<file path="src/rtl/alu_seq_pkg.sv">
// Shared widths, opcodes and FSM state type for the ALU command sequencer.
package alu_seq_pkg;

    localparam int DATA_W = 32;
    localparam int OP_W   = 3;

    localparam logic [OP_W-1:0] OP_ADD = 3'b000;
    localparam logic [OP_W-1:0] OP_SUB = 3'b001;

    typedef enum logic [1:0] {
        IDLE = 2'd0,
        WAIT = 2'd1,
        RESP = 2'd2
    } state_t;

endpackage

</file>
<file path="src/rtl/alu_sequencer_if.sv">
// Command, ALU-drive and response bundle for alu_sequencer; slave is the sequencer side.
interface alu_sequencer_if;
    import alu_seq_pkg::*;

    logic              cmd_valid_in;
    logic              cmd_ready_out;
    logic [DATA_W-1:0] cmd_a_in;
    logic [DATA_W-1:0] cmd_b_in;
    logic [OP_W-1:0]   cmd_op_in;
    logic              cmd_chain_in;

    logic [DATA_W-1:0] alu_a_out;
    logic [DATA_W-1:0] alu_b_out;
    logic [OP_W-1:0]   alu_op_out;
    logic [DATA_W-1:0] alu_y_in;
    logic              alu_z_in;

    logic              rsp_valid_out;
    logic              rsp_ready_in;
    logic [DATA_W-1:0] rsp_y_out;
    logic              rsp_z_out;

    modport slave (
        input  cmd_valid_in, cmd_a_in, cmd_b_in, cmd_op_in, cmd_chain_in,
        output cmd_ready_out,
        output alu_a_out, alu_b_out, alu_op_out,
        input  alu_y_in, alu_z_in,
        output rsp_valid_out, rsp_y_out, rsp_z_out,
        input  rsp_ready_in
    );

    modport master (
        output cmd_valid_in, cmd_a_in, cmd_b_in, cmd_op_in, cmd_chain_in,
        input  cmd_ready_out,
        input  alu_a_out, alu_b_out, alu_op_out,
        output alu_y_in, alu_z_in,
        input  rsp_valid_out, rsp_y_out, rsp_z_out,
        output rsp_ready_in
    );

endinterface

</file>
<file path="src/rtl/alu_seq_fifo.sv">
// Command FIFO with wrap-bit pointers; head entry is read combinationally so the
// sequencer can issue on the same edge it pops.
module alu_seq_fifo #(
    parameter int WIDTH = 8,
    parameter int DEPTH = 4
) (
    input  logic             clk,
    input  logic             rst_n,
    input  logic             push,
    input  logic [WIDTH-1:0] push_data,
    input  logic             pop,
    output logic [WIDTH-1:0] pop_data,
    output logic             full,
    output logic             empty
);

    localparam int AW = $clog2(DEPTH);

    logic [WIDTH-1:0] mem [DEPTH];
    logic [AW:0]      wr_ptr_reg;
    logic [AW:0]      rd_ptr_reg;
    logic             do_push;
    logic             do_pop;

    assign empty    = (wr_ptr_reg == rd_ptr_reg);
    assign full     = (wr_ptr_reg[AW] != rd_ptr_reg[AW]) &&
                      (wr_ptr_reg[AW-1:0] == rd_ptr_reg[AW-1:0]);
    assign do_push  = push && !full;
    assign do_pop   = pop && !empty;
    assign pop_data = mem[rd_ptr_reg[AW-1:0]];

    always_ff @(posedge clk or negedge rst_n) begin
        if (!rst_n) begin
            wr_ptr_reg <= '0;
            rd_ptr_reg <= '0;
        end else begin
            if (do_push) wr_ptr_reg <= wr_ptr_reg + 1'b1;
            if (do_pop)  rd_ptr_reg <= rd_ptr_reg + 1'b1;
        end
    end

    // Storage carries no reset; pointers alone define what is valid.
    always_ff @(posedge clk) begin
        if (do_push) mem[wr_ptr_reg[AW-1:0]] <= push_data;
    end

endmodule

</file>
<file path="src/rtl/alu_sequencer.sv">
// Queues ALU commands, drives one at a time into an external ALU and returns results.
// Optional operand chaining from the previous result is enabled by ALU_SEQ_CHAIN_EN.
module alu_sequencer
    import alu_seq_pkg::*;
#(
    parameter int DEPTH   = 4,
    parameter int ALU_LAT = 1
) (
    input  logic           clk_in,
    input  logic           rst_n_in,
    alu_sequencer_if.slave bus
);

    localparam int CNT_W = $clog2(ALU_LAT + 1);
`ifdef ALU_SEQ_CHAIN_EN
    localparam int ENTRY_W = 2 * DATA_W + OP_W + 1;
`else
    localparam int ENTRY_W = 2 * DATA_W + OP_W;
`endif

    logic               fifo_full;
    logic               fifo_empty;
    logic               push;
    logic               pop;
    logic [ENTRY_W-1:0] push_data;
    logic [ENTRY_W-1:0] head_data;
    logic [DATA_W-1:0]  head_a;
    logic [DATA_W-1:0]  head_b;
    logic [OP_W-1:0]    head_op;
    logic [DATA_W-1:0]  issue_a;

    state_t             state_reg;
    logic [CNT_W-1:0]   cnt_reg;
    logic [DATA_W-1:0]  alu_a_reg;
    logic [DATA_W-1:0]  alu_b_reg;
    logic [OP_W-1:0]    alu_op_reg;
    logic [DATA_W-1:0]  rsp_y_reg;
    logic               rsp_z_reg;
    logic               rsp_valid_reg;

    assign push   = bus.cmd_valid_in && !fifo_full;
    assign head_a = head_data[2*DATA_W+OP_W-1 -: DATA_W];
    assign head_b = head_data[DATA_W+OP_W-1 -: DATA_W];
    assign head_op = head_data[OP_W-1:0];

`ifdef ALU_SEQ_CHAIN_EN
    logic head_chain;
    assign push_data  = {bus.cmd_chain_in, bus.cmd_a_in, bus.cmd_b_in, bus.cmd_op_in};
    assign head_chain = head_data[ENTRY_W-1];
    // rsp_y_reg always holds the most recently captured result, so it doubles as the chain source.
    assign issue_a    = head_chain ? rsp_y_reg : head_a;
`else
    logic unused_chain;
    assign unused_chain = bus.cmd_chain_in;
    assign push_data    = {bus.cmd_a_in, bus.cmd_b_in, bus.cmd_op_in};
    assign issue_a      = head_a;
`endif

    // Issue from IDLE, or straight from RESP on the edge the response is taken.
    assign pop = !fifo_empty &&
                 ((state_reg == IDLE) || ((state_reg == RESP) && bus.rsp_ready_in));

    alu_seq_fifo #(
        .WIDTH (ENTRY_W),
        .DEPTH (DEPTH)
    ) u_fifo (
        .clk       (clk_in),
        .rst_n     (rst_n_in),
        .push      (push),
        .push_data (push_data),
        .pop       (pop),
        .pop_data  (head_data),
        .full      (fifo_full),
        .empty     (fifo_empty)
    );

    always_ff @(posedge clk_in or negedge rst_n_in) begin
        if (!rst_n_in) begin
            state_reg     <= IDLE;
            cnt_reg       <= '0;
            alu_a_reg     <= '0;
            alu_b_reg     <= '0;
            alu_op_reg    <= '0;
            rsp_y_reg     <= '0;
            rsp_z_reg     <= 1'b0;
            rsp_valid_reg <= 1'b0;
        end else begin
            if (pop) begin
                alu_a_reg  <= issue_a;
                alu_b_reg  <= head_b;
                alu_op_reg <= head_op;
                cnt_reg    <= CNT_W'(ALU_LAT);
            end
            case (state_reg)
                IDLE: begin
                    if (pop) state_reg <= WAIT;
                end
                WAIT: begin
                    cnt_reg <= cnt_reg - 1'b1;
                    if (cnt_reg == CNT_W'(1)) begin
                        rsp_y_reg     <= bus.alu_y_in;
                        rsp_z_reg     <= bus.alu_z_in;
                        rsp_valid_reg <= 1'b1;
                        state_reg     <= RESP;
                    end
                end
                RESP: begin
                    if (bus.rsp_ready_in) begin
                        rsp_valid_reg <= 1'b0;
                        state_reg     <= pop ? WAIT : IDLE;
                    end
                end
                default: state_reg <= IDLE;
            endcase
        end
    end

    assign bus.cmd_ready_out = !fifo_full;
    assign bus.alu_a_out     = alu_a_reg;
    assign bus.alu_b_out     = alu_b_reg;
    assign bus.alu_op_out    = alu_op_reg;
    assign bus.rsp_y_out     = rsp_y_reg;
    assign bus.rsp_z_out     = rsp_z_reg;
    assign bus.rsp_valid_out = rsp_valid_reg;

endmodule

</file>
<file path="src/flat_wrapper.sv">
// flat-port wrapper written by rule: the top's interface ports become plain ports
module alu_sequencer_flat import alu_seq_pkg::*;
#(
    parameter int DEPTH   = 4,
    parameter int ALU_LAT = 1
)
  (clk_in, rst_n_in, bus_cmd_valid_in, bus_cmd_a_in, bus_cmd_b_in, bus_cmd_op_in, bus_cmd_chain_in, bus_cmd_ready_out, bus_alu_a_out, bus_alu_b_out, bus_alu_op_out, bus_alu_y_in, bus_alu_z_in, bus_rsp_valid_out, bus_rsp_y_out, bus_rsp_z_out, bus_rsp_ready_in);
  alu_sequencer_if bus_i ();
  input  logic clk_in;
  input  logic rst_n_in;
  input wire logic [$bits(bus_i.cmd_valid_in)-1:0] bus_cmd_valid_in;
  input wire logic [$bits(bus_i.cmd_a_in)-1:0] bus_cmd_a_in;
  input wire logic [$bits(bus_i.cmd_b_in)-1:0] bus_cmd_b_in;
  input wire logic [$bits(bus_i.cmd_op_in)-1:0] bus_cmd_op_in;
  input wire logic [$bits(bus_i.cmd_chain_in)-1:0] bus_cmd_chain_in;
  output wire logic [$bits(bus_i.cmd_ready_out)-1:0] bus_cmd_ready_out;
  output wire logic [$bits(bus_i.alu_a_out)-1:0] bus_alu_a_out;
  output wire logic [$bits(bus_i.alu_b_out)-1:0] bus_alu_b_out;
  output wire logic [$bits(bus_i.alu_op_out)-1:0] bus_alu_op_out;
  input wire logic [$bits(bus_i.alu_y_in)-1:0] bus_alu_y_in;
  input wire logic [$bits(bus_i.alu_z_in)-1:0] bus_alu_z_in;
  output wire logic [$bits(bus_i.rsp_valid_out)-1:0] bus_rsp_valid_out;
  output wire logic [$bits(bus_i.rsp_y_out)-1:0] bus_rsp_y_out;
  output wire logic [$bits(bus_i.rsp_z_out)-1:0] bus_rsp_z_out;
  input wire logic [$bits(bus_i.rsp_ready_in)-1:0] bus_rsp_ready_in;
  assign bus_i.cmd_valid_in = bus_cmd_valid_in;
  assign bus_i.cmd_a_in = bus_cmd_a_in;
  assign bus_i.cmd_b_in = bus_cmd_b_in;
  assign bus_i.cmd_op_in = bus_cmd_op_in;
  assign bus_i.cmd_chain_in = bus_cmd_chain_in;
  assign bus_cmd_ready_out = bus_i.cmd_ready_out;
  assign bus_alu_a_out = bus_i.alu_a_out;
  assign bus_alu_b_out = bus_i.alu_b_out;
  assign bus_alu_op_out = bus_i.alu_op_out;
  assign bus_i.alu_y_in = bus_alu_y_in;
  assign bus_i.alu_z_in = bus_alu_z_in;
  assign bus_rsp_valid_out = bus_i.rsp_valid_out;
  assign bus_rsp_y_out = bus_i.rsp_y_out;
  assign bus_rsp_z_out = bus_i.rsp_z_out;
  assign bus_i.rsp_ready_in = bus_rsp_ready_in;
  alu_sequencer #(.DEPTH(DEPTH), .ALU_LAT(ALU_LAT)) u_core (.clk_in(clk_in), .rst_n_in(rst_n_in), .bus(bus_i));
endmodule
</file>
<file path="config.mk">
export PLATFORM = asap7
export DESIGN_NAME = alu_sequencer_flat
export DESIGN_NICKNAME = d
export VERILOG_FILES = /design/src/rtl/alu_seq_pkg.sv /design/src/rtl/alu_sequencer_if.sv /design/src/rtl/alu_seq_fifo.sv /design/src/rtl/alu_sequencer.sv /design/src/flat_wrapper.sv
export SDC_FILE = /design/constraint.sdc
export NUM_CORES = 1
export LEC_CHECK = 0
export BUFFER_PORTS_ARGS = -buffer_cell BUFx2_ASAP7_75t_R
export CAP_MARGIN = 20
export CORE_MARGIN = 2
export CORE_UTILIZATION = 59
export CORNER = TC
export DETAILED_ROUTE_END_ITERATION = 8
export PLACE_DENSITY = 0.9
export SYNTH_ARGS = -nofsm -noshare
export SYNTH_HDL_FRONTEND = slang
export SYNTH_SLANG_ARGS = --single-unit
</file>
<file path="constraint.sdc">
# times in ps, capacitances in fF
create_clock -name clk_in -period 294 [get_ports clk_in]
set_input_delay 58.8 -clock clk_in [delete_from_list [all_inputs] [get_ports clk_in]]
set_output_delay 58.8 -clock clk_in [all_outputs]
set_load 1 [all_outputs]
</file>
==> results.md, run 1 <==
* Routed wire length per instance at roughly 2.5 microns
* Reg-to-reg endpoint: u_core.u_fifo.mem[2][56]
* Internal power at around 6.3 mW
* Final Skew at roughly 9.0 ps
* Largest register FFs at approximately 270
* First-pass GRT wire length at about 9400 microns
* Overflow left after global routing at 0
* Post-route core utilization at 0.723
* Port Buffers at ~200
* Transition time at the pin with the least slew margin at between 150 and 200 ps
* Most frequent cells in the layout: BUFx2, OA21x2, INVx1
* Std cell rows at between 70 and 80
* Fin Setup TNS at -796 ps
* Final layout net count at around 2,500
* Via count normalized by instance count at 7.78
* Clock root buffer master: BUFx4
* Switching power total at about 3.3 mW
* Clock Power Share at 0.135
* Worst slew slack as a fraction of its limit at 0.471
* Combinational group share of total power at 0.516
* Detailed-route wire length at between 6000 and 7000 microns
* Status: finished with violations
* Fillers at 1,732
* Switching portion of total power at 0.347
* Most instantiated flip-flop cell in the synthesis netlist: DFFHQNx1
* Worst-skew pair later-pin latency at between 100 and 150 ps
* Critical path peak fanout at 2
* IO Count at 207
* Final Hold Fails at 0
* Time the worst path needs with I/O delays and setup at about 330 ps
* Die span in y at around 25 microns
* Final weighted congestion of routability-driven global placement at roughly 0.55
* Leading cell type in the layout, fill and taps excluded: BUFx2
* Register-to-Register Setup Slack at -17 ps
* Yosys warns at 1
* Arrival time worst endpoint at approximately 270 ps
* Layout area overhead at 21.2%
* Detailed-placement wirelength estimate at between 3000 and 4000 microns
* GRT Util Overall at 0.116
* Max H-tree Level at 2
* Initial DRC count at approximately 470
* Max Freq at around 3000 MHz
* FF+latch area at about 120 sq um
* DRC violations left at 0
* Reg2Reg Depth at 6
* Starting Density at 0.597
* Unrepaired setup endpoints after global routing: yes
* Clk pin slew, worst setup/hold paths at about 17 ps
* Setup-failing EPs final at 95
* Number of clock buffers inserted by TritonCTS at 44
* Register bit total from synthesis at approximately 380
* Required time of the critical path at about 240 ps
* Netlist cell types at 27
* Synthesized area per cell at about 0.13 sq um
* Category of the most critical setup path: reg2out
* Synthesized area at about 250 sq um
* Pin count of the biggest net entering global routing at 74
* Violations in the final reports: negative setup slack
* Post-Synthesis Cells at 1,900
* Core area at 423 sq um
* Worst flop-to-flop path startpoint: u_core.u_fifo.wr_ptr_reg[0]
* Share of synthesized area occupied by flip-flops and latches at 0.475
* Hold Path Sink: u_core.bus.rsp_y_out[3]
* Number of search-and-repair iterations in the first detailed-routing pass at 4
* Count of pins over their slew limit at 0
* Number of global-route vias before repair at ~18,000
* Clock tree from TritonCTS: built
* Ratio of cells with drive above 1 in the final layout at 0.462
* Worst Setup Slack, final at -34.4 ps
* Buffer depth of the longest clock path at 3
* Post-route fraction of the period consumed by the critical path at 1.12
* Area of the multi-input gates at approximately 110 sq um
* Placement-stage cell area at roughly 270 sq um
* Share of flip-flops with an asynchronous set or reset after synthesis at 0.291
* Worst Setup End Kind: output pin
* VDD IR-drop max at approximately 0.013 V
* Max-Cap Viols at 0
* Total clock sinks at around 380
* Antenna Cells at 0
* Hold path startpoint: bus_alu_y_in[3]
* Total via count after detailed routing at ~20,000
* DIE WIDTH at roughly 25 microns
* Die outline area at 609 sq um
* Remaining antenna violation count after routing at 0
* Startpoint kind of the worst setup timing path: register
* Post-route cell area at between 300 and 400 sq um
* Hold Path Stages at 4
* Total power divided by cell area at between 30,000 and 40,000 nW/um^2
* Sequential fraction of design power at 0.349
* Hold WC Path Type: in2reg
* Post-route worst hold slack at 11.2 ps
* Leakage component of the power at ~250 nW
[metal layers]
layer	part of all wire	vias up	wire (microns)	global-route usage
M1	-	7260	-	-
M2	0.33	10713	2130	0.267
M3	0.48	1914	3110	0.236
M4	0.15	202	969	0.0306
M5	0.035	0	227	0.0326
M6	0	0	0	0
M7	0	-	0	0
[timing repair]
item	4_1_cts	5_1_grt
hold endpoints to repair	130	3
endpoints found under the setup margin	91	267
hold buffers	202	3
pin swaps	3	8
cloned	0	24
resized for setup	20	79
setup buffers	10	4
[Yosys cell counts (12+ instances only)]
cell type	instances	area [sq um]
OA21x2	371	37.9
INVx1	310	13.6
DFFHQNx1	268	78.1
NAND2x1	237	20.7
OR4x1	201	20.5
OA211x2	134	15.6
BUFx2	127	9.26
DFFASRHQNx1	110	41.7
OR3x1	70	6.12
BUFx4f	17	1.98
BUFx3	14	1.22
BUFx6f	12	1.75
[kinds of logic after synthesis]
logic type,after synthesis,share of synthesized area
other,1,0.000173
AOI/OAI and AO/OA,514,0.218
and+or+nand+nor,517,0.191
buffers and inverters,480,0.110
xor gates and xnor gates,10,0.00653
DFF,378,0.475
[power groups by stage]
stage          sequential, mW  combinational (mW)  clock, mW
2_1_floorplan            3.33                3.86          0
3_3_place_gp             3.37                4.38          0
3_5_place_dp             3.39                4.44          0
4_1_cts                  3.33                4.60       1.29
5_1_grt                  3.38                5.13       1.35
6_report                 3.34                4.95       1.29
[final cells by class]
class	instances	area share
clock inverters	3	0.000715
tie cells	110	0.0157
multi-input cells	1042	0.346
repair buffers	508	0.148
well taps	152	0.0145
inverters	310	0.0445
flip-flops and latches	378	0.392
clock buffers	79	0.0386
[worst max-delay path by stage]
stage | startpoint | endpoint | cells past startpoint
after detailed placement | u_core.u_fifo.wr_ptr_reg[1] | u_core.u_fifo.mem[2][10] | 5
after CTS | u_core.u_fifo.wr_ptr_reg[2] | bus_cmd_ready_out | 4
after floorplan | u_core.u_fifo.wr_ptr_reg[1] | u_core.u_fifo.mem[2][36] | 6
after global placement | u_core.u_fifo.wr_ptr_reg[1] | u_core.u_fifo.mem[0][62] | 5
final | u_core.u_fifo.rd_ptr_reg[2] | bus_cmd_ready_out | 4
after global routing | u_core.u_fifo.rd_ptr_reg[2] | bus_cmd_ready_out | 4
[critical path, stage by stage, from the launching register on]
cell and delay, ps:
DFFASRHQNx1 65, XOR2x2 42, AND3x1 25, INVx1 12
BUFx3 20
[per-stage QoR]
stage / worst slack, ps / total power [mW] / instances
6_report: -34.4 / 9.58 / 2582
3_3_place_gp: 1.26 / 7.75 / 2258
4_1_cts: -36.6 / 9.22 / 2552
2_1_floorplan: 15.4 / 7.20 / 2009
3_5_place_dp: -4.03 / 7.83 / 2258
5_1_grt: -48.4 / 9.85 / 2582
(Power assumes the default switching activity.)
==> inputs of run 2 (changes only) <==
--- a/config.mk
+++ b/config.mk
@@ -12,6 +12,7 @@
 export CORNER = TC
 export DETAILED_ROUTE_END_ITERATION = 8
 export PLACE_DENSITY = 0.9
+export SETUP_SLACK_MARGIN = 50.0
 export SYNTH_ARGS = -nofsm -noshare
 export SYNTH_HDL_FRONTEND = slang
 export SYNTH_SLANG_ARGS = --single-unit
==> run 2 against run 1 <==
The flow still finishes with violations (negative setup slack). Sequential power up 1%. Clock-buffer cell count grew 3. Fmax down 1.1%. Critical path depth is the same. Clock power about the same. Worst setup slack worse by 3.7 ps. Non-clock buffer count increased by 197. Sequential cell count unchanged. Cell count increased by 7.9%. Register-to-register slack worse by 17 ps. Critical path type unchanged. Critical endpoint unchanged. Highest routed layer is now M7.
==> results.md, run 2 (same netlist as run 1, synthesis figures left out) <==
* Status: finished with violations (unchanged)
* Violations in the final reports: negative setup slack (unchanged)
* Worst Setup End Kind: output pin (unchanged)
* DIE WIDTH at 24.7 microns (unchanged)
* Fillers at 1,246 (was 1,732)
* Most frequent cells in the layout: OA21x2, BUFx2, INVx1 (was BUFx2, OA21x2, INVx1)
* Overflow left after global routing at 0 (unchanged)
* Worst flop-to-flop path startpoint: u_core.u_fifo.wr_ptr_reg[0] (unchanged)
* Required time of the critical path at 235 ps (about the same)
* Switching power total at 3.91 mW (was 3.33 mW)
* Post-route fraction of the period consumed by the critical path at 1.13 (was 1.12)
* Antenna Cells at 0 (unchanged)
* Die outline area at 609 sq um (unchanged)
* Final Hold Fails at 0 (unchanged)
* Remaining antenna violation count after routing at 0 (unchanged)
* Worst Setup Slack, final at -38.1 ps (was -34.4 ps)
* Final Skew at 8.17 ps (was 8.95 ps)
* Largest register FFs at 268 (unchanged)
* Detailed-placement wirelength estimate at 3700 microns (was 3580 microns)
* Via count normalized by instance count at 8.01 (was 7.78)
* Number of search-and-repair iterations in the first detailed-routing pass at 5 (was 4)
* GR Layer Usage M2 at 0.301 (was 0.267)
* Leakage component of the power at 311 nW (was 248 nW)
* Core area at 423 sq um (unchanged)
* Pin count of the biggest net entering global routing at 89 (was 74)
* Starting Density at 0.597 (unchanged)
* GRT Util Overall at 0.137 (was 0.116)
* Ratio of cells with drive above 1 in the final layout at 0.529 (was 0.462)
* Placed insts at 2,267 (was 2,258)
* Register-to-Register Setup Slack at -34 ps (was -17 ps)
* DRC violations left at 0 (unchanged)
* Detailed-route wire length at 8180 microns (was 6440 microns)
* Clock root buffer master: BUFx4 (unchanged)
* Max-Cap Viols at 0 (unchanged)
* Hold WC Path Type: in2async (was in2reg)
* First-pass GRT wire length at 10,800 microns (was 9430 microns)
* Clock tree from TritonCTS: built (unchanged)
* IO Count at 207 (unchanged)
* Final layout net count at 2,701 (was 2,499)
* Final weighted congestion of routability-driven global placement at 0.548 (was 0.551)
* Total routed wire length on the M2 layer at 2340 microns (was 2130 microns)
* Start point of the critical path: u_core.u_fifo.rd_ptr_reg[2] (unchanged)
* Unrepaired setup endpoints after global routing: yes (unchanged)
* Routed wire length per instance at 2.94 microns (was 2.49 microns)
* Initial DRC count at 523 (was 469)
* Worst-skew pair later-pin latency at 106 ps (was 105 ps)
* Setup-failing EPs final at 214 (was 95)
* Combinational group share of total power at 0.584 (was 0.516)
* Sequential fraction of design power at 0.304 (was 0.349)
* Worst slew slack as a fraction of its limit at 0.466 (was 0.471)
* Switching portion of total power at 0.350 (was 0.347)
* M3 track demand over resource at 0.290 (was 0.236)
* Fin Setup TNS at -1411 ps (was -796 ps)
* Number of global-route vias before repair at 19,328 (was 17,814)
* Die span in y at 24.7 microns (unchanged)
* Routed M3 length at 4160 microns (was 3110 microns)
* Transition time at the pin with the least slew margin at 171 ps (was 169 ps)
* Final Power at 11.2 mW (was 9.58 mW)
* Leading cell type in the layout, fill and taps excluded: OA21x2 (was BUFx2)
* Port Buffers at 205 (unchanged)
* Internal power at 7.27 mW (was 6.26 mW)
* Critical path peak fanout at 2 (unchanged)
* Total power divided by cell area at 32,700 nW/um^2 (was 31,300 nW/um^2)
* Max H-tree Level at 2 (unchanged)
* Clk pin slew, worst setup/hold paths at 17 ps (about the same)
* Category of the most critical setup path: reg2out (unchanged)
* Count of pins over their slew limit at 0 (unchanged)
* Clock Power Share at 0.113 (was 0.135)
* Startpoint kind of the worst setup timing path: register (unchanged)
* Total clock sinks at 378 (unchanged)
* Arrival time worst endpoint at 273 ps (was 270 ps)
* Number of non-filler instances in the completed layout at 2,785 (was 2,582)
* Time the worst path needs with I/O delays and setup at 332 ps (was 328 ps)
* Total M4 wirelength after detailed routing at 1350 microns (was 969 microns)
* VDD IR-drop max at 0.0140 V (was 0.0133 V)
* Max Freq at 3010 MHz (was 3050 MHz)
* Number of clock buffers inserted by TritonCTS at 45 (was 44)
* Layout area overhead at 35.6% (was 21.2%)
* Buffer depth of the longest clock path at 3 (unchanged)
* Layer with the highest usage: M2 (unchanged)
* M4 Use GR at 0.0435 (was 0.0306)
* Std cell rows at 76 (unchanged)
* Total via count after detailed routing at 22,302 (was 20,089)
==> run 2: final cells by class <==
type | instances | area [sq um] | share of cell area
well taps | 152 | 4.43 | 0.0129
flip-flops and latches | 378 | 120 | 0.350
tie cells | 110 | 4.81 | 0.0141
clock buffers | 82 | 11.4 | 0.0332
repair buffers | 705 | 77.4 | 0.226
multi-input cells | 1046 | 110 | 0.323
clock inverters | 2 | 0.394 | 0.00115
inverters | 310 | 13.7 | 0.0399
==> run 2: final timing paths <==
path / to / cells past startpoint
min reg2reg: u_core.u_fifo.mem[0][60] / 2
max: bus_cmd_ready_out / 4
min: u_core.bus.alu_b_out[29] / 4
max in group asynchronous: u_core.state_reg[1] / 4
max reg2reg: u_core.u_fifo.mem[2][27] / 6
min in group clk_in: u_core.bus.rsp_y_out[2] / 4
==> run 2: critical path, cell delays in order, from the launching register on <==
cell	delay [ps]
DFFASRHQNx1	68
XOR2x2	42
AND3x1	28
INVx2	10
BUFx3	19
==> run 2: power groups by stage <==
| stage | clock network [mW] | logic, mW | registers, mW |
|---|---|---|---|
| final | 1.26 | 6.52 | 3.39 |
| after CTS | 1.24 | 5.65 | 3.36 |
| after detailed placement | 0 | 4.50 | 3.39 |
| after global routing | 1.30 | 6.67 | 3.42 |
| after global placement | 0 | 4.43 | 3.37 |
| after floorplan | 0 | 3.99 | 3.33 |
==> run 2: through the flow <==
stage	hold slack [ps]	util	cell area (sq um)	setup slack (ps)
2_1_floorplan	37.6	-	261	31.1
3_3_place_gp	65.8	0.643	272	-2.62
3_5_place_dp	65.8	0.643	272	-9.93
4_1_cts	0.310	0.767	325	-39.0
5_1_grt	0.529	0.809	342	-50.6
6_report	7.44	0.809	342	-38.1
==> run 2: routing by layer <==
layer / vias to the layer above / share of wire
M1: 7671 / -
M2: 11757 / 0.29
M3: 2576 / 0.51
M4: 294 / 0.17
M5: 2 / 0.039
M6: 2 / 0.00012
M7: - / 0.00012
==> run 2: what timing repair did <==
item | CTS | global route
endpoints found under the setup margin | 444 | 478
resized for setup | 285 | 214
endpoints found under the hold margin | 129 | 2
hold buffers | 203 | 2
cloned | 66 | 24
pin swaps | 27 | 52
setup buffers | 57 | 82
==> inputs of run 3 (changes only) <==
--- a/config.mk
+++ b/config.mk
@@ -15,4 +15,6 @@
 export SETUP_SLACK_MARGIN = 50.0
 export SYNTH_ARGS = -nofsm -noshare
 export SYNTH_HDL_FRONTEND = slang
+export SYNTH_HIERARCHICAL = 1
+export SYNTH_MINIMUM_KEEP_SIZE = 0
 export SYNTH_SLANG_ARGS = --single-unit
==> run 3 against run 2 <==
The flow still finishes with violations (negative setup slack). Synthesized cell count rose by 2.6%. Critical path depth grew 8. Clock-buffer cell count decreased by 5. First-iteration DRC count is 2.1% higher. Routed wire length decreased by 5.0%. Critical path type is now reg2reg.
==> results.md, run 3 <==
* Count of pins over their slew limit at 0 (unchanged)
* Layout area overhead at 39.8% (was 35.6%)
* IO Count at 207 (unchanged)
* Post-route worst hold slack at 7.35 ps (was 7.44 ps)
* Most instantiated flip-flop cell in the synthesis netlist: DFFHQNx1 (unchanged)
* Synthesized area at 250 sq um (was 252 sq um)
* Die outline area at 603 sq um (was 609 sq um)
* Detailed-placement wirelength estimate at 3480 microns (was 3700 microns)
* Category of the most critical setup path: reg2reg (was reg2out)
* Hold WC Path Type: in2reg (was in2async)
* Most frequent cells in the layout: AO21x1, BUFx2, INVx1 (was OA21x2, BUFx2, INVx1)
* Arrival time worst endpoint at 450 ps (was 273 ps)
* Overflow left after global routing at 0 (unchanged)
* First-pass GRT wire length at 11,000 microns (was 10,800 microns)
* Violations in the final reports: negative setup slack (unchanged)
* Number of clock buffers inserted by TritonCTS at 44 (was 45)
* Top area cells in the synthesized netlist: DFFHQNx1, DFFASRHQNx1, AO21x1, NOR2x1, INVx1 (was DFFHQNx1, DFFASRHQNx1, OA21x2, NAND2x1, OR4x1)
* Cell with the most instances after synthesis: AO21x1 (was OA21x2)
* Clk pin slew, worst setup/hold paths at 18 ps (was 17 ps)
* Via count normalized by instance count at 7.41 (was 8.01)
* Critical path peak fanout at 5 (was 2)
* Area share of the largest cell type after synthesis at 0.313 (was 0.310)
* Unrepaired setup endpoints after global routing: yes (unchanged)
* Final weighted congestion of routability-driven global placement at 0.548 (about the same)
* Clock tree from TritonCTS: built (unchanged)
* Port Buffers at 205 (unchanged)
* Worst-skew pair later-pin latency at 106 ps (about the same)
* Total via count after detailed routing at 21,519 (was 22,302)
* Antenna Cells at 0 (unchanged)
* Final Skew at 9.17 ps (was 8.17 ps)
* Start point of the critical path: u_core/u_fifo/rd_ptr_reg[0] (was u_core.u_fifo.rd_ptr_reg[2])
* Ratio of cells with drive above 1 in the final layout at 0.448 (was 0.529)
* Required time of the critical path at 375 ps (was 235 ps)
* Synthesized area per cell at 0.128 sq um (was 0.133 sq um)
* Remaining antenna violation count after routing at 0 (unchanged)
* Max H-tree Level at 2 (unchanged)
* Worst Setup Slack, final at -75.2 ps (was -38.1 ps)
* Worst flop-to-flop path startpoint: u_core/u_fifo/rd_ptr_reg[0] (was u_core.u_fifo.wr_ptr_reg[0])
* Pin count of the biggest net entering global routing at 179 (was 89)
* Startpoint kind of the worst setup timing path: register (unchanged)
* Initial DRC count at 534 (was 523)
* Number of global-route vias before repair at 19,518 (was 19,328)
* Final layout net count at 2,825 (was 2,701)
* Time the worst path needs with I/O delays and setup at 369 ps (was 332 ps)
* Netlist cell types at 29 (was 27)
* Final Hold Fails at 0 (unchanged)
* Leading cell type in the layout, fill and taps excluded: AO21x1 (was OA21x2)
* Biggest area consumer among synthesized cells: DFFHQNx1 (unchanged)
* Yosys warns at 34 (was 1)
* Largest register FFs at 268 (unchanged)
* Fillers at 1,285 (was 1,246)
* Worst slew slack as a fraction of its limit at 0.120 (was 0.466)
* Max-Cap Viols at 0 (unchanged)
* Final Power at 11.5 mW (was 11.2 mW)
* Register bit total from synthesis at 378 (unchanged)
* Std cell rows at 75 (was 76)
* Share of flip-flops with an asynchronous set or reset after synthesis at 0.291 (unchanged)
* Share of synthesized area occupied by flip-flops and latches at 0.480 (was 0.475)
* GRT Util Overall at 0.139 (was 0.137)
* Number of non-filler instances in the completed layout at 2,905 (was 2,785)
* Critical path endpoint: u_core/bus.alu_b_out[20] (was bus_cmd_ready_out)
* Placed insts at 2,355 (was 2,267)
* Total clock sinks at 378 (unchanged)
* DIE WIDTH at 24.6 microns (was 24.7 microns)
* Max Freq at 2710 MHz (was 3010 MHz)
* Routed wire length per instance at 2.68 microns (was 2.94 microns)
* Clock root buffer master: BUFx4 (unchanged)
* Post-route core utilization at 0.842 (was 0.809)
* DRC violations left at 0 (unchanged)
* Post-Synthesis Cells at 1,950 (was 1,900)
* Leakage component of the power at 317 nW (was 311 nW)
* Setup-failing EPs final at 342 (was 214)
* Buffer depth of the longest clock path at 3 (unchanged)
* Reg-to-reg endpoint: u_core/bus.alu_b_out[20] (was u_core.u_fifo.mem[2][27])
* Detailed-route wire length at 7770 microns (was 8180 microns)
* Status: finished with violations (unchanged)
* Register-to-Register Setup Slack at -75 ps (was -34 ps)
* VDD IR-drop max at 0.0158 V (was 0.0140 V)
* Core area at 414 sq um (was 423 sq um)
* Die span in y at 24.6 microns (was 24.7 microns)
* Worst Setup End Kind: register (was output pin)
* Transition time at the pin with the least slew margin at 282 ps (was 171 ps)
* Total power divided by cell area at 33,100 nW/um^2 (was 32,700 nW/um^2)
* Number of search-and-repair iterations in the first detailed-routing pass at 4 (was 5)
* Starting Density at 0.602 (was 0.597)
* Most numerous cell types in the synthesized netlist: AO21x1, INVx1, DFFHQNx1 (was OA21x2, INVx1, DFFHQNx1)
* Post-route fraction of the period consumed by the critical path at 1.26 (was 1.13)
* Reg2Reg Depth at 12 (was 6)
## run 3: per-layer routing
metal	vias up	part of all wire	routed length (microns)	global-route usage
M2	11503	0.30	2310	0.291
M4	252	0.13	1040	0.0406
M3	2104	0.53	4140	0.313
M7	-	0	0	0
M5	3	0.036	277	0.0289
M1	7657	-	-	-
M6	0	0.00026	2	0
## run 3: worst min path at each step
stage	from	to	slack, ps	cells past startpoint
6_report	bus_cmd_b_in[2]	u_core/u_fifo/mem[1][5]	7	4
5_1_grt	bus_cmd_b_in[15]	u_core/u_fifo/mem[2][18]	-0.7	4
4_1_cts	bus_cmd_b_in[4]	u_core/u_fifo/mem[1][7]	1	4
3_5_place_dp	u_core/u_fifo/mem[1][46]	u_core/u_fifo/mem[1][46]	54	1
3_3_place_gp	u_core/u_fifo/mem[1][46]	u_core/u_fifo/mem[1][46]	53	1
2_1_floorplan	rst_n_in	u_core/bus.alu_a_out[0]	38	0
## run 3: power breakdown
| group | internal [mW] | total [mW] | switching (mW) |
|---|---|---|---|
| Combinational | 3.82 | 6.88 | 3.05 |
| Clock | 0.637 | 1.19 | 0.552 |
| Sequential | 2.87 | 3.48 | 0.608 |
| Total | 7.33 | 11.5 | 4.21 |
## run 3: logic make-up (layout without fill, tap and decap cells)
family,after synthesis,after routing,share of synthesized area
flip-flops,378,378,0.480
other,2,110,0.000351
AND/OR/NAND/NOR,520,520,0.183
XOR/XNOR,9,9,0.00590
AO/OA/AOI/OAI,588,588,0.223
buffers and inverters,453,1150,0.108
## run 3: what timing repair did
action / 4_1_cts / 5_1_grt
hold endpoints to repair: 328 / 7
setup endpoints to repair: 444 / 460
hold buffers: 204 / 6
setup buffers: 136 / 56
cloned: 63 / 4
pin swaps: 87 / 32
gates resized for setup: 461 / 69
## run 3: critical path, cell delays in order (launching register included)
cell         delay [ps]
DFFASRHQNx1          68
XOR2x1               33
OR2x2                29
BUFx3                20
BUFx6f               17
NOR2x2               13
INVx2                10
OA211x2              51
BUFx3                29
BUFx6f               21
BUFx12f              21
NOR2x2               10
AO21x1               18
## run 3: layout make-up
class / instances / area, sq um / share of cell area
Clock buffer: 77 / 10.4 / 0.0298
Tie cell: 110 / 4.81 / 0.0138
Inverter: 310 / 13.6 / 0.0390
Clock inverter: 4 / 0.233 / 0.000669
Tap cell: 150 / 4.37 / 0.0125
Sequential cell: 378 / 120 / 0.344
Timing Repair Buffer: 759 / 81.5 / 0.234
Multi-Input combinational cell: 1117 / 114 / 0.327
## run 3: per-stage QoR
step	setup slack, ps	area (sq um)	TNS [ps]
2_1_floorplan	-65.2	262	-15082
5_1_grt	-82.9	349	-23044
4_1_cts	-64.3	339	-16140
3_3_place_gp	-50.3	273	-12481
3_5_place_dp	-55.0	273	-14013
6_report	-75.2	349	-20373
